## src/rtl/pcs_chain_sequencer_if.sv

```systemverilog
// pcs_chain_sequencer_if: run-control and status bundle between the PCS chain sequencer and its controller
interface pcs_chain_sequencer_if #(parameter int NB_COUNT = 16);
  logic                i_start;
  logic                i_stop;
  logic [NB_COUNT-1:0] i_num_blocks;
  logic                i_bypass_req;
  logic                o_enable_encoder;
  logic                o_enable_scrambler;
  logic                o_enable_descrambler;
  logic                o_enable_decoder;
  logic                o_bypass;
  logic                o_rx_valid;
  logic                o_busy;
  logic                o_done;
  logic [NB_COUNT-1:0] o_block_count;
  modport master (
    output i_start, i_stop, i_num_blocks, i_bypass_req,
    input  o_enable_encoder, o_enable_scrambler, o_enable_descrambler, o_enable_decoder,
    input  o_bypass, o_rx_valid, o_busy, o_done, o_block_count
  );
  modport slave (
    input  i_start, i_stop, i_num_blocks, i_bypass_req,
    output o_enable_encoder, o_enable_scrambler, o_enable_descrambler, o_enable_decoder,
    output o_bypass, o_rx_valid, o_busy, o_done, o_block_count
  );
endinterface

```

## src/rtl/pcs_chain_sequencer.sv

```systemverilog
// pcs_chain_sequencer: staged enable sequencing for the TX->RX PCS loopback chain
module pcs_chain_sequencer #(
  parameter int ENC_LAT  = 2,
  parameter int SCR_LAT  = 1,
  parameter int DESC_LAT = 1,
  parameter int DEC_LAT  = 2,
  parameter int NB_COUNT = 16
) (
  input  logic                  i_clock,
  input  logic                  i_reset,
  pcs_chain_sequencer_if.slave  bus
);
  localparam int L = ENC_LAT + SCR_LAT + DESC_LAT + DEC_LAT;
  typedef enum logic [1:0] {S_IDLE, S_RUN, S_DRAIN, S_DONE} state_t;
  state_t              r_state, w_next;
  logic [L-1:0]        r_dl;
  logic [NB_COUNT-1:0] r_n, r_count, w_count_inc;
  logic                r_bypass, w_enc, w_last;
  assign w_count_inc = r_count + NB_COUNT'(1);
  assign w_last      = (r_n != '0) && (w_count_inc == r_n);
  // State, run parameters, block counter and the single tapped enable delay line
  always_ff @(posedge i_clock) begin
    if (i_reset) begin
      r_state  <= S_IDLE;
      r_dl     <= '0;
      r_n      <= '0;
      r_count  <= '0;
      r_bypass <= 1'b0;
    end else begin
      r_state <= w_next;
      r_dl    <= {r_dl[L-2:0], w_enc};
      if (r_state == S_IDLE && bus.i_start) begin
        r_n      <= bus.i_num_blocks;
        r_bypass <= bus.i_bypass_req;
        r_count  <= '0;
      end
      if (r_state == S_RUN) r_count <= w_count_inc;
    end
  end
  // Next state; drain ends one cycle early so DONE lands right after the last rx_valid
  always_comb begin
    w_enc  = (r_state == S_RUN);
    w_next = (r_state == S_IDLE)  ? (bus.i_start ? S_RUN : S_IDLE) :
             (r_state == S_RUN)   ? ((w_last || bus.i_stop) ? S_DRAIN : S_RUN) :
             (r_state == S_DRAIN) ? ((r_dl[L-2:0] == '0) ? S_DONE : S_DRAIN) :
                                    S_IDLE;
  end
  assign bus.o_enable_encoder     = w_enc;
  assign bus.o_enable_scrambler   = r_dl[ENC_LAT-1];
  assign bus.o_enable_descrambler = r_dl[ENC_LAT+SCR_LAT-1];
  assign bus.o_enable_decoder     = r_dl[ENC_LAT+SCR_LAT+DESC_LAT-1];
  assign bus.o_rx_valid           = r_dl[L-1];
  assign bus.o_bypass             = r_bypass;
  assign bus.o_busy               = (r_state == S_RUN) || (r_state == S_DRAIN);
  assign bus.o_done               = (r_state == S_DONE);
  assign bus.o_block_count        = r_count;
endmodule

```

## src/flat_wrapper.sv

```systemverilog
// flat-port wrapper written by rule: the top's interface ports become plain ports
module pcs_chain_sequencer_flat 
#(
  parameter int ENC_LAT  = 2,
  parameter int SCR_LAT  = 1,
  parameter int DESC_LAT = 1,
  parameter int DEC_LAT  = 2,
  parameter int NB_COUNT = 16
)
  (i_clock, i_reset, bus_i_start, bus_i_stop, bus_i_num_blocks, bus_i_bypass_req, bus_o_enable_encoder, bus_o_enable_scrambler, bus_o_enable_descrambler, bus_o_enable_decoder, bus_o_bypass, bus_o_rx_valid, bus_o_busy, bus_o_done, bus_o_block_count);
  pcs_chain_sequencer_if #(.NB_COUNT(NB_COUNT)) bus_i ();
  input  logic i_clock;
  input  logic i_reset;
  input wire logic [$bits(bus_i.i_start)-1:0] bus_i_start;
  input wire logic [$bits(bus_i.i_stop)-1:0] bus_i_stop;
  input wire logic [$bits(bus_i.i_num_blocks)-1:0] bus_i_num_blocks;
  input wire logic [$bits(bus_i.i_bypass_req)-1:0] bus_i_bypass_req;
  output wire logic [$bits(bus_i.o_enable_encoder)-1:0] bus_o_enable_encoder;
  output wire logic [$bits(bus_i.o_enable_scrambler)-1:0] bus_o_enable_scrambler;
  output wire logic [$bits(bus_i.o_enable_descrambler)-1:0] bus_o_enable_descrambler;
  output wire logic [$bits(bus_i.o_enable_decoder)-1:0] bus_o_enable_decoder;
  output wire logic [$bits(bus_i.o_bypass)-1:0] bus_o_bypass;
  output wire logic [$bits(bus_i.o_rx_valid)-1:0] bus_o_rx_valid;
  output wire logic [$bits(bus_i.o_busy)-1:0] bus_o_busy;
  output wire logic [$bits(bus_i.o_done)-1:0] bus_o_done;
  output wire logic [$bits(bus_i.o_block_count)-1:0] bus_o_block_count;
  assign bus_i.i_start = bus_i_start;
  assign bus_i.i_stop = bus_i_stop;
  assign bus_i.i_num_blocks = bus_i_num_blocks;
  assign bus_i.i_bypass_req = bus_i_bypass_req;
  assign bus_o_enable_encoder = bus_i.o_enable_encoder;
  assign bus_o_enable_scrambler = bus_i.o_enable_scrambler;
  assign bus_o_enable_descrambler = bus_i.o_enable_descrambler;
  assign bus_o_enable_decoder = bus_i.o_enable_decoder;
  assign bus_o_bypass = bus_i.o_bypass;
  assign bus_o_rx_valid = bus_i.o_rx_valid;
  assign bus_o_busy = bus_i.o_busy;
  assign bus_o_done = bus_i.o_done;
  assign bus_o_block_count = bus_i.o_block_count;
  pcs_chain_sequencer #(.ENC_LAT(ENC_LAT), .SCR_LAT(SCR_LAT), .DESC_LAT(DESC_LAT), .DEC_LAT(DEC_LAT), .NB_COUNT(NB_COUNT)) u_core (.i_clock(i_clock), .i_reset(i_reset), .bus(bus_i));
endmodule
```

## config.mk

```make
export PLATFORM = ihp-sg13g2
export DESIGN_NAME = pcs_chain_sequencer_flat
export DESIGN_NICKNAME = d
export VERILOG_FILES = /design/src/rtl/pcs_chain_sequencer_if.sv /design/src/rtl/pcs_chain_sequencer.sv /design/src/flat_wrapper.sv
export SDC_FILE = /design/constraint.sdc
export NUM_CORES = 1
export LEC_CHECK = 0
export BUFFER_PORTS_ARGS = -buffer_cell sg13g2_buf_2
export CAP_MARGIN = 20
export CORE_MARGIN = 20
export CORE_UTILIZATION = 57
export CTS_CLUSTER_SIZE = 6
export DETAILED_ROUTE_END_ITERATION = 16
export PLACE_DENSITY = 0.9
export SETUP_SLACK_MARGIN = 0.4
export SYNTH_ARGS = -nofsm -noshare
export SYNTH_HDL_FRONTEND = slang
export SYNTH_SLANG_ARGS = --single-unit
```

## constraint.sdc

```tcl
create_clock -name i_clock -period 1.6 [get_ports i_clock]
set_input_delay 0.4 -clock i_clock [delete_from_list [all_inputs] [get_ports i_clock]]
set_output_delay 0.4 -clock i_clock [all_outputs]
set_load 0.005 [all_outputs]
```

==> results of run 1 <==
==> final cells by class <==
type	count	area [µm²]	share of cell area
inverter	12	70.76	0.01203
clock buffer	9	130.6	0.02220
timing repair buffer	105	974.3	0.1656
clock inverter	7	38.10	0.006475
multi-input combinational	232	2350	0.3993
sequential	41	2023	0.3438
tie	41	297.6	0.05057
==> registers in the layout (all words and copies together), names as in the netlist <==
| name | flops |
|---|---|
| u_core.r_state | 2 |
| u_core.r_n | 16 |
| u_core.bus.o_block_count | 16 |
| u_core.bus.o_bypass | 1 |
| u_core.r_dl | 6 |
==> worst max-delay path by stage <==
stage,startpoint,endpoint,slack (ns),cells after the start
4_1_cts,u_core.bus.o_block_count[1],u_core.r_state[1],0.16,7
3_3_place_gp,u_core.bus.o_block_count[3],u_core.r_state[1],0.20,7
6_report,u_core.bus.o_block_count[5],u_core.r_state[1],0.05,7
3_5_place_dp,u_core.bus.o_block_count[0],u_core.r_state[1],0.07,6
2_1_floorplan,u_core.bus.o_block_count[2],u_core.r_state[1],0.15,7
5_1_grt,u_core.bus.o_block_count[3],u_core.r_state[1],-0.06,7
==> stage by stage <==
step           cell area, µm²    util  setup slack [ns]  total power, mW  hold slack [ns]
6_report                 5884  0.7540           0.05143            2.222           0.2809
5_1_grt                  5884  0.7540          -0.06422            2.305           0.2955
4_1_cts                  5701  0.7305            0.1618            2.209           0.2842
3_5_place_dp             5352  0.6859           0.07125            1.746           0.2715
3_3_place_gp             5352  0.6859            0.2010            1.732           0.2725
2_1_floorplan            4922       -            0.1501            1.656           0.2565
==> cells by family (layout without fill, tap and decap cells) <==
kind of cell	count (synthesis)	after routing	synth area share
AOI/OAI and AO/OA	73	73	0.1513
xor gates and xnor gates	15	15	0.04704
buffers and inverters	33	133	0.06664
DFF	41	41	0.4340
muxes	6	6	0.02352
other	1	41	0.001568
and+or+nand+nor	138	138	0.2760
==> placed cells by master (no fill, tap or decap), types with 4 or more instances in the layout <==
cell type and count:
a21oi_1 41, a22oi_1 6, and2_1 4, buf_1 45, buf_2 51, buf_4 12
buf_8 6, dfrbpq_1 33, dfrbpq_2 8, inv_1 18, mux2_1 6, nand2_1 45
nand2b_1 6, nand3_1 6, nand3b_1 11, nand4_1 12, nor2_1 15, nor2_2 4
nor2b_1 9, nor3_1 5, nor4_1 6, o21ai_1 17, or3_1 4, tiehi 41
xnor2_1 9, xor2_1 6
==> what timing repair did <==
action	4_1_cts	5_1_grt
resized for setup	16	28
setup buffers	19	4
pin swaps	11	13
setup endpoints to repair	13	17
==> per-layer routing <==
layer   vias to the layer above  global-route usage  wire length (µm)
Metal1                     1340                   -                 -
Metal2                     1206              0.2223              5463
Metal3                      159              0.1184              4347
Metal4                        6            0.004153               884
Metal5                        -                   0                41
==> power by group through the flow <==
stage,Combinational [mW],Clock (mW),Sequential (mW)
after floorplan,0.180,0,1.48
after global placement,0.247,0,1.48
after detailed placement,0.258,0,1.49
after CTS,0.266,0.473,1.47
after global routing,0.312,0.519,1.47
final,0.282,0.469,1.47
==> flow_summary.ini, run 1 <==
[clock_network]
cts.path.max_buffers = 2
clock_root_buffer = buf_4
clk-insertion-delay-late_ns = 0.23
cts-hold-fix-buffers = 0
cts_made_buffers = 9
tritoncts = built
worst_setup_hold_path_clk_slew_ns = 0.05
clock_sinks = 41
maximum_level_of_the_cts_h_tree = 3

[floorplan]
die_area_um2 = 16930
rows = 23
fp.coreArea_um2 = 7804
floorplan.initialDensity = 0.5931
die_width_um = 130.1
tapcell.inserted = 0
top_level_ports = 45
die-height_um = 130.1

[critical_path]
critical-path-top-cell-by-count = nand4_1
required_ns = 1.68
critical_path_class = reg2reg
crit_path_cell_trace = nand4_1, buf_2, nor4_2, mux2_1, a22oi_1, nand4_1, a221oi_1
slowest_delay_ns = 0.23
rr_worst_depth = 7
regToRegStartpoint = u_core.bus.o_block_count[5]
startpoint_type = register
worstSetupEndpointType = register
crit_path_max_fanout = 4
path_delay_family = simple AND/OR/NAND/NOR gates
setup.reg_to_reg.worst_slack_ns = 0.05
crit-reg2reg-capture = u_core.r_state[1]
cp_num_buf_inv = 1
slowest_stage = mux2_1
cp_data_arrival_time_ns = 1.63

[pwr]
power.switching_mw = 0.4477
seq_power_share = 0.662
powerDensity_nw_per_um2 = 377.6
leakage_nw = 156.5
power.switching_fraction = 0.2015
max-vdd-ir-drop_v = 0.003351
power_frac_comb = 0.127
power_frac_clock = 0.211
power_report.internal_total_mw = 1.774

[placed_design]
dpl.hpwl_um = 7954
gpl.final_weighted_congestion = 0.5174
dpl.cell_count = 408
place.port_buffers = 44

[grt]
number_of_global_route_vias_before_repair = 2508
wire_length_of_the_first_global_routing_pass_um = 15870
grt_start_max_net_pins = 9
grt-ovfl-total = 0
grt_antenna_before_repair = 0
grt.total_usage = 0.08255

[synth]
ys.warnings.count = 1
post-synth-top-area-cell = dfrbpq_1
synth_top_area_cells = dfrbpq_1 43%, a21oi_1 8.6%, nand2_1 7.1%, o21ai_1 3.3%, nand3b_1 3.0%
synth_cells = 307
synth_sequential_area_ratio = 0.4340
synth_common_cells = 45 x nand2_1, 44 x a21oi_1, 41 x dfrbpq_1
synth_largest_type_area_fraction = 0.4340
avgSynthCellArea_um2 = 15.08
synth_seq_cells = 41
yosysUniqueCellTypes = 30
yosys.cell_count.top_type = nand2_1
netlist_area_um2 = 4629
synth_ff_type = dfrbpq_1

[sta]
setup_viol_count_final = 0
slew_headroom = 0.8843
setup_repair_after_global_routing_missed_its_margin = yes
fin_crit_sh = 0.9679
clock.fmax_ghz = 0.6458
fin_setup_tns_ns = 0
hold_violations = 0
slew_violations = 0
fanout_violations = 0
fin_skew_ns = 0.009531
min_period_ns = 1.549
max_slew.worst_pin.slew_ns = 0.2900

[routing]
antenna_left = 0
detail_route.vias_per_cell = 6.065
detail_route.first_pass.iterations = 4
drc = 0
dr.first_iter.drc_count = 196
drt-total-wl_um = 10740
routed_wire_length_per_instance_um = 24.02
vias = 2711

[finish]
layout_overhead_on_the_synthesized_area_pct = 27.13
fillCellCount = 347
drive_above_1_share = 0.2036
num-nets-final = 463
antenna-diode-count = 0
final_cell_count_no_fill = 447

[min_path]
min_to = u_core.r_dl[3]
hold_class = reg2reg
worstHoldPathCells = 1
min-delay-start = u_core.r_dl[2]

[run_status]
run_status = complete, no violations

[job]
maxCapViolations = 0
No activity file was read; power rests on OpenSTA's default activity.
==> run 2: changes to the inputs <==
clock period = 1.53 ns   (was 1.6 ns; I/O delays follow)
==> run 2 against run 1 <==
Compared with the run above: clock power rose by 2%; cell area rose by 0.99%; global-route usage fell by 0.37 points; total power rose by 5.4%; non-clock buffer count rose by 10; worst hold slack improved by 0.0079 ns; die area did not move; highest routed layer unchanged.
==> flow_summary.ini, run 2 (synthesis results as in run 1) <==
[floorplan]
fp.coreArea_um2 = 7804
die_area_um2 = 16930
tapcell.inserted = 0
top_level_ports = 45
die_width_um = 130.1
die-height_um = 130.1
rows = 23
floorplan.initialDensity = 0.5931

[critical_path]
required_ns = 1.65
worstSetupEndpointType = register
startpoint_type = register
crit_path_max_fanout = 4
cp_data_arrival_time_ns = 1.61
critical_path_class = reg2reg

[pwr]
powerDensity_nw_per_um2 = 394.0
leakage_nw = 153.6
max-vdd-ir-drop_v = 0.004430

[sta]
hold_violations = 0
fin_crit_sh = 0.9733
setup_viol_count_final = 0
slew_headroom = 0.9226
fin_setup_tns_ns = 0
slew_violations = 0
fin_skew_ns = 0.008322
setup_repair_after_global_routing_missed_its_margin = yes
min_period_ns = 1.489
max_slew.worst_pin.slew_ns = 0.1940
fanout_violations = 0
clock.fmax_ghz = 0.6715

[routing]
detail_route.vias_per_cell = 5.965
detail_route.first_pass.iterations = 4
routed_wire_length_per_instance_um = 23.22
drc = 0
antenna_left = 0
dr.first_iter.drc_count = 227
drt-total-wl_um = 10610
vias = 2726

[grt]
grt.total_usage = 0.07882
grt_antenna_before_repair = 0
grt_start_max_net_pins = 9
wire_length_of_the_first_global_routing_pass_um = 15290
grt-ovfl-total = 0
number_of_global_route_vias_before_repair = 2470

[clock_network]
cts_made_buffers = 9
maximum_level_of_the_cts_h_tree = 3
clk-insertion-delay-late_ns = 0.23
worst_setup_hold_path_clk_slew_ns = 0.05
tritoncts = built
cts-hold-fix-buffers = 0
clock_root_buffer = buf_4
cts.path.max_buffers = 2
clock_sinks = 41

[finish]
fillCellCount = 333
final_core_utilization = 0.7615
antenna-diode-count = 0
multiInputGateArea_um2 = 2339
num-nets-final = 473
layout_commonest_cell = buf_2
drive_above_1_share = 0.2254
layout_overhead_on_the_synthesized_area_pct = 28.38
final_cell_mix = 66 x buf_2, 43 x nand2_1, 43 x a21oi_1, 42 x buf_1, 41 x tiehi
final-seq-area_um2 = 2025

[job]
maxCapViolations = 0

[placed_design]
dpl.hpwl_um = 7468
place.port_buffers = 44
gpl.final_weighted_congestion = 0.5028

[run_status]
run_status = complete, no violations

[min_path]
hold_class = reg2reg
[run 2: changes by cell type in the layout (fill, tap and decap cells not counted)]
cell / previous run / this run
nand2b_1: 6 / 7
buf_1: 45 / 42
dfrbpq_2: 8 / 9
dfrbpq_1: 33 / 32
nand2_2: 0 / 2
nand2_1: 45 / 43
a21oi_1: 41 / 43
and4_1: 3 / 4
nand2b_2: 1 / 0
and4_2: 1 / 0
a21oi_2: 3 / 1
buf_8: 6 / 4
buf_2: 51 / 66
[run 2: worst max-delay path, cell delays in order, from the launching register on]
cell,delay [ns]
dfrbpq_2,0.19
nand4_1,0.12
buf_2,0.13
nor4_2,0.13
buf_2,0.13
mux2_1,0.17
a22oi_1,0.12
nand4_1,0.17
buf_1,0.11
a21o_1,0.11
[run 2: report_power, final]
group	total [mW]	internal (mW)	switching [mW]
combinational	0.324	0.143	0.181
clock	0.479	0.230	0.249
sequential	1.54	1.51	0.0302
[run 2: repair_timing]
action	4_1_cts	5_1_grt
setup endpoints to repair	15	38
gates resized for setup	12	35
setup buffers	9	16
hold endpoints to repair	0	0
pin swaps	6	16
[run 2: per-layer routing]
metal,track usage,up-vias,routed length (µm)
Metal2,0.2209,1171,5284
Metal4,0.002769,3,1179
Metal5,0,-,28
Metal3,0.1075,191,4118
Metal1,-,1361,-
[run 2: layout make-up]
| type | count | area share |
|---|---|---|
| clock buffers | 9 | 0.02198 |
| clock inverters | 7 | 0.006412 |
| inverters | 12 | 0.01191 |
| multi-input cells | 232 | 0.3936 |
| flip-flops and latches | 41 | 0.3408 |
| tie cells | 41 | 0.05008 |
| repair buffers | 115 | 0.1753 |
[run 2: worst paths after layout]
kind                               start                 to  slack (ns)  cells past startpoint
max          u_core.bus.o_block_count[6]  u_core.r_state[0]        0.04                      9
min                       u_core.r_dl[0]     u_core.r_dl[1]        0.29                      1
max reg2reg  u_core.bus.o_block_count[6]  u_core.r_state[0]        0.04                      9
min reg2reg               u_core.r_dl[0]     u_core.r_dl[1]        0.29                      1
[run 2: per-stage QoR]
stage	setup WS, ns	cells	total power [mW]	hold WS, ns	area (µm²)
after floorplan	0.08098	347	1.737	0.2565	4944
after global placement	0.1068	416	1.814	0.2708	5414
after detailed placement	0.06080	416	1.823	0.2749	5414
after CTS	0.07149	441	2.310	0.2882	5694
after global routing	-0.04622	457	2.440	0.2945	5942
final	0.04083	457	2.341	0.2888	5942
==> run 3: changes to the inputs <==
PLACE_DENSITY = unset   (was 0.9)
PLACE_DENSITY_LB_ADDON = 0.05   (was unset)
==> run 3 against run 2 <==
Compared with the run above: core utilization rose by 1.3 points; largest cell class unchanged; sequential share of layout area fell by 0.55 points; combinational power rose by 2%; critical path type unchanged; the flow now finishes with violations (negative setup slack); register-to-register slack got worse by 0.05 ns; critical path depth fell by 2; worst hold slack got worse by 0.0023 ns.
==> flow_summary.ini, run 3 (synthesis results as in run 1) <==
[run_status]
run_status = complete, but fails checks
violated_checks = negative setup slack

[sta]
min_period_ns = 1.540
setup_repair_after_global_routing_missed_its_margin = yes
fin_crit_sh = 1.006
fin_setup_tns_ns = -0.009897
setup_viol_count_final = 1
max_slew.worst_pin.slew_ns = 0.2426
slew_headroom = 0.9032
fin_skew_ns = 0.005058
hold_violations = 0
fanout_violations = 0
clock.fmax_ghz = 0.6494
minimum_setup_slack_in_the_final_design_ns = -0.009897
hold-worst-slack_ns = 0.2865
slew_violations = 0

[routing]
dr.first_iter.drc_count = 138
routed_metal2_length_um = 5503
antenna_left = 0
wl_metal3_um = 4513
metal4WireLength_um = 643
drt-total-wl_um = 10680
drc = 0
detail_route.first_pass.iterations = 5
detail_route.vias_per_cell = 5.980
vias = 2709
routed_wire_length_per_instance_um = 23.58

[clock_network]
tritoncts = built
worst_setup_hold_path_clk_slew_ns = 0.05
clock_root_buffer = buf_4
cts_made_buffers = 9
clk-insertion-delay-late_ns = 0.23
clock_sinks = 41
maximum_level_of_the_cts_h_tree = 3
cts.path.max_buffers = 2

[floorplan]
die_width_um = 130.1
rows = 23
tapcell.inserted = 0
floorplan.initialDensity = 0.5931
fp.coreArea_um2 = 7804
die-height_um = 130.1
top_level_ports = 45
die_area_um2 = 16930

[finish]
final_cell_mix = 63 x buf_2, 42 x nand2_1, 41 x tiehi, 40 x a21oi_1, 36 x buf_1
layout_overhead_on_the_synthesized_area_pct = 30.50
layout_commonest_cell = buf_2
drive_above_1_share = 0.2517
antenna-diode-count = 0
num-nets-final = 469

[pwr]
max-vdd-ir-drop_v = 0.003977
fin_total_pwr_mw = 2.374
leakage_nw = 145.0
powerDensity_nw_per_um2 = 393.0

[critical_path]
critical_path_class = reg2reg
slowest_delay_ns = 0.22
critical-path-top-cell-by-count = nand4_1
worstSetupEndpointType = register
crit_path_max_fanout = 4
startpoint_type = register
cp_data_arrival_time_ns = 1.62
slowest_stage = nor4_2
required_ns = 1.61
crit_path_cell_trace = nand4_1, buf_2, nor4_2, mux2_1, a22oi_1, nand4_1, a221oi_1

[grt]
grt_start_max_net_pins = 9
wire_length_of_the_first_global_routing_pass_um = 15600
number_of_global_route_vias_before_repair = 2439
grt-ovfl-total = 0
grt.total_usage = 0.08166
grt_antenna_before_repair = 0

[placed_design]
place.port_buffers = 44
dpl.hpwl_um = 7445
gpl.final_weighted_congestion = 0.4982
pre_cts_slack_ns = -0.01469

[min_path]
hold_class = reg2reg

[job]
maxCapViolations = 0
run 3: power by group:
group	internal, mW	switching, mW	total [mW]
Combinational	0.145	0.185	0.330
Clock	0.230	0.275	0.506
Sequential	1.51	0.0316	1.54
Total	1.88	0.492	2.37
run 3: layout make-up:
cell class,count,area (µm²)
timing repair buffer,111,1101
multi-input combinational,232,2373
clock buffer,9,130.6
fill,356,1764
sequential,41,2025
inverter,12,74.39
tie,41,297.6
clock inverter,7,38.10
run 3: what timing repair did:
action                                  4_1_cts  5_1_grt
pin swaps                                    10       16
endpoints found under the setup margin       20       41
hold buffers                                  0        0
gates resized for setup                      26       43
setup buffers                                17        6
run 3: worst max-delay path, delay by kind of cell (launching register included):
| family | cells | cell delay [ns] |
|---|---|---|
| and+or+nand+nor | 3 | 0.54 |
| AOI/OAI and AO/OA | 2 | 0.30 |
| muxes | 1 | 0.21 |
| DFF | 1 | 0.20 |
| buffers and inverters | 1 | 0.14 |
run 3: per-layer routing:
metal   vias up  GRT usage  part of all wire
Metal3      133     0.1216              0.42
Metal5        -  0.0002083            0.0022
Metal4        6          0             0.060
Metal2     1219     0.2176              0.52
Metal1     1351          -                 -
run 3: per-stage QoR:
step                        util  cells  instance area (µm²)
after floorplan                -    347                 4944
after global placement    0.6919    414                 5400
after detailed placement  0.6919    414                 5400
after CTS                 0.7438    447                 5804
after global routing      0.7740    453                 6040
final                     0.7740    453                 6040
run 3: path summary, 6_finish.rpt:
check,endpoint,depth (start not counted),from,slack (ns)
hold / removal,u_core.r_dl[4],1,u_core.r_dl[3],0.29
hold reg to reg,u_core.r_dl[4],1,u_core.r_dl[3],0.29
setup / recovery,u_core.r_state[1],7,u_core.bus.o_block_count[3],-0.01
setup reg to reg,u_core.r_state[1],7,u_core.bus.o_block_count[3],-0.01
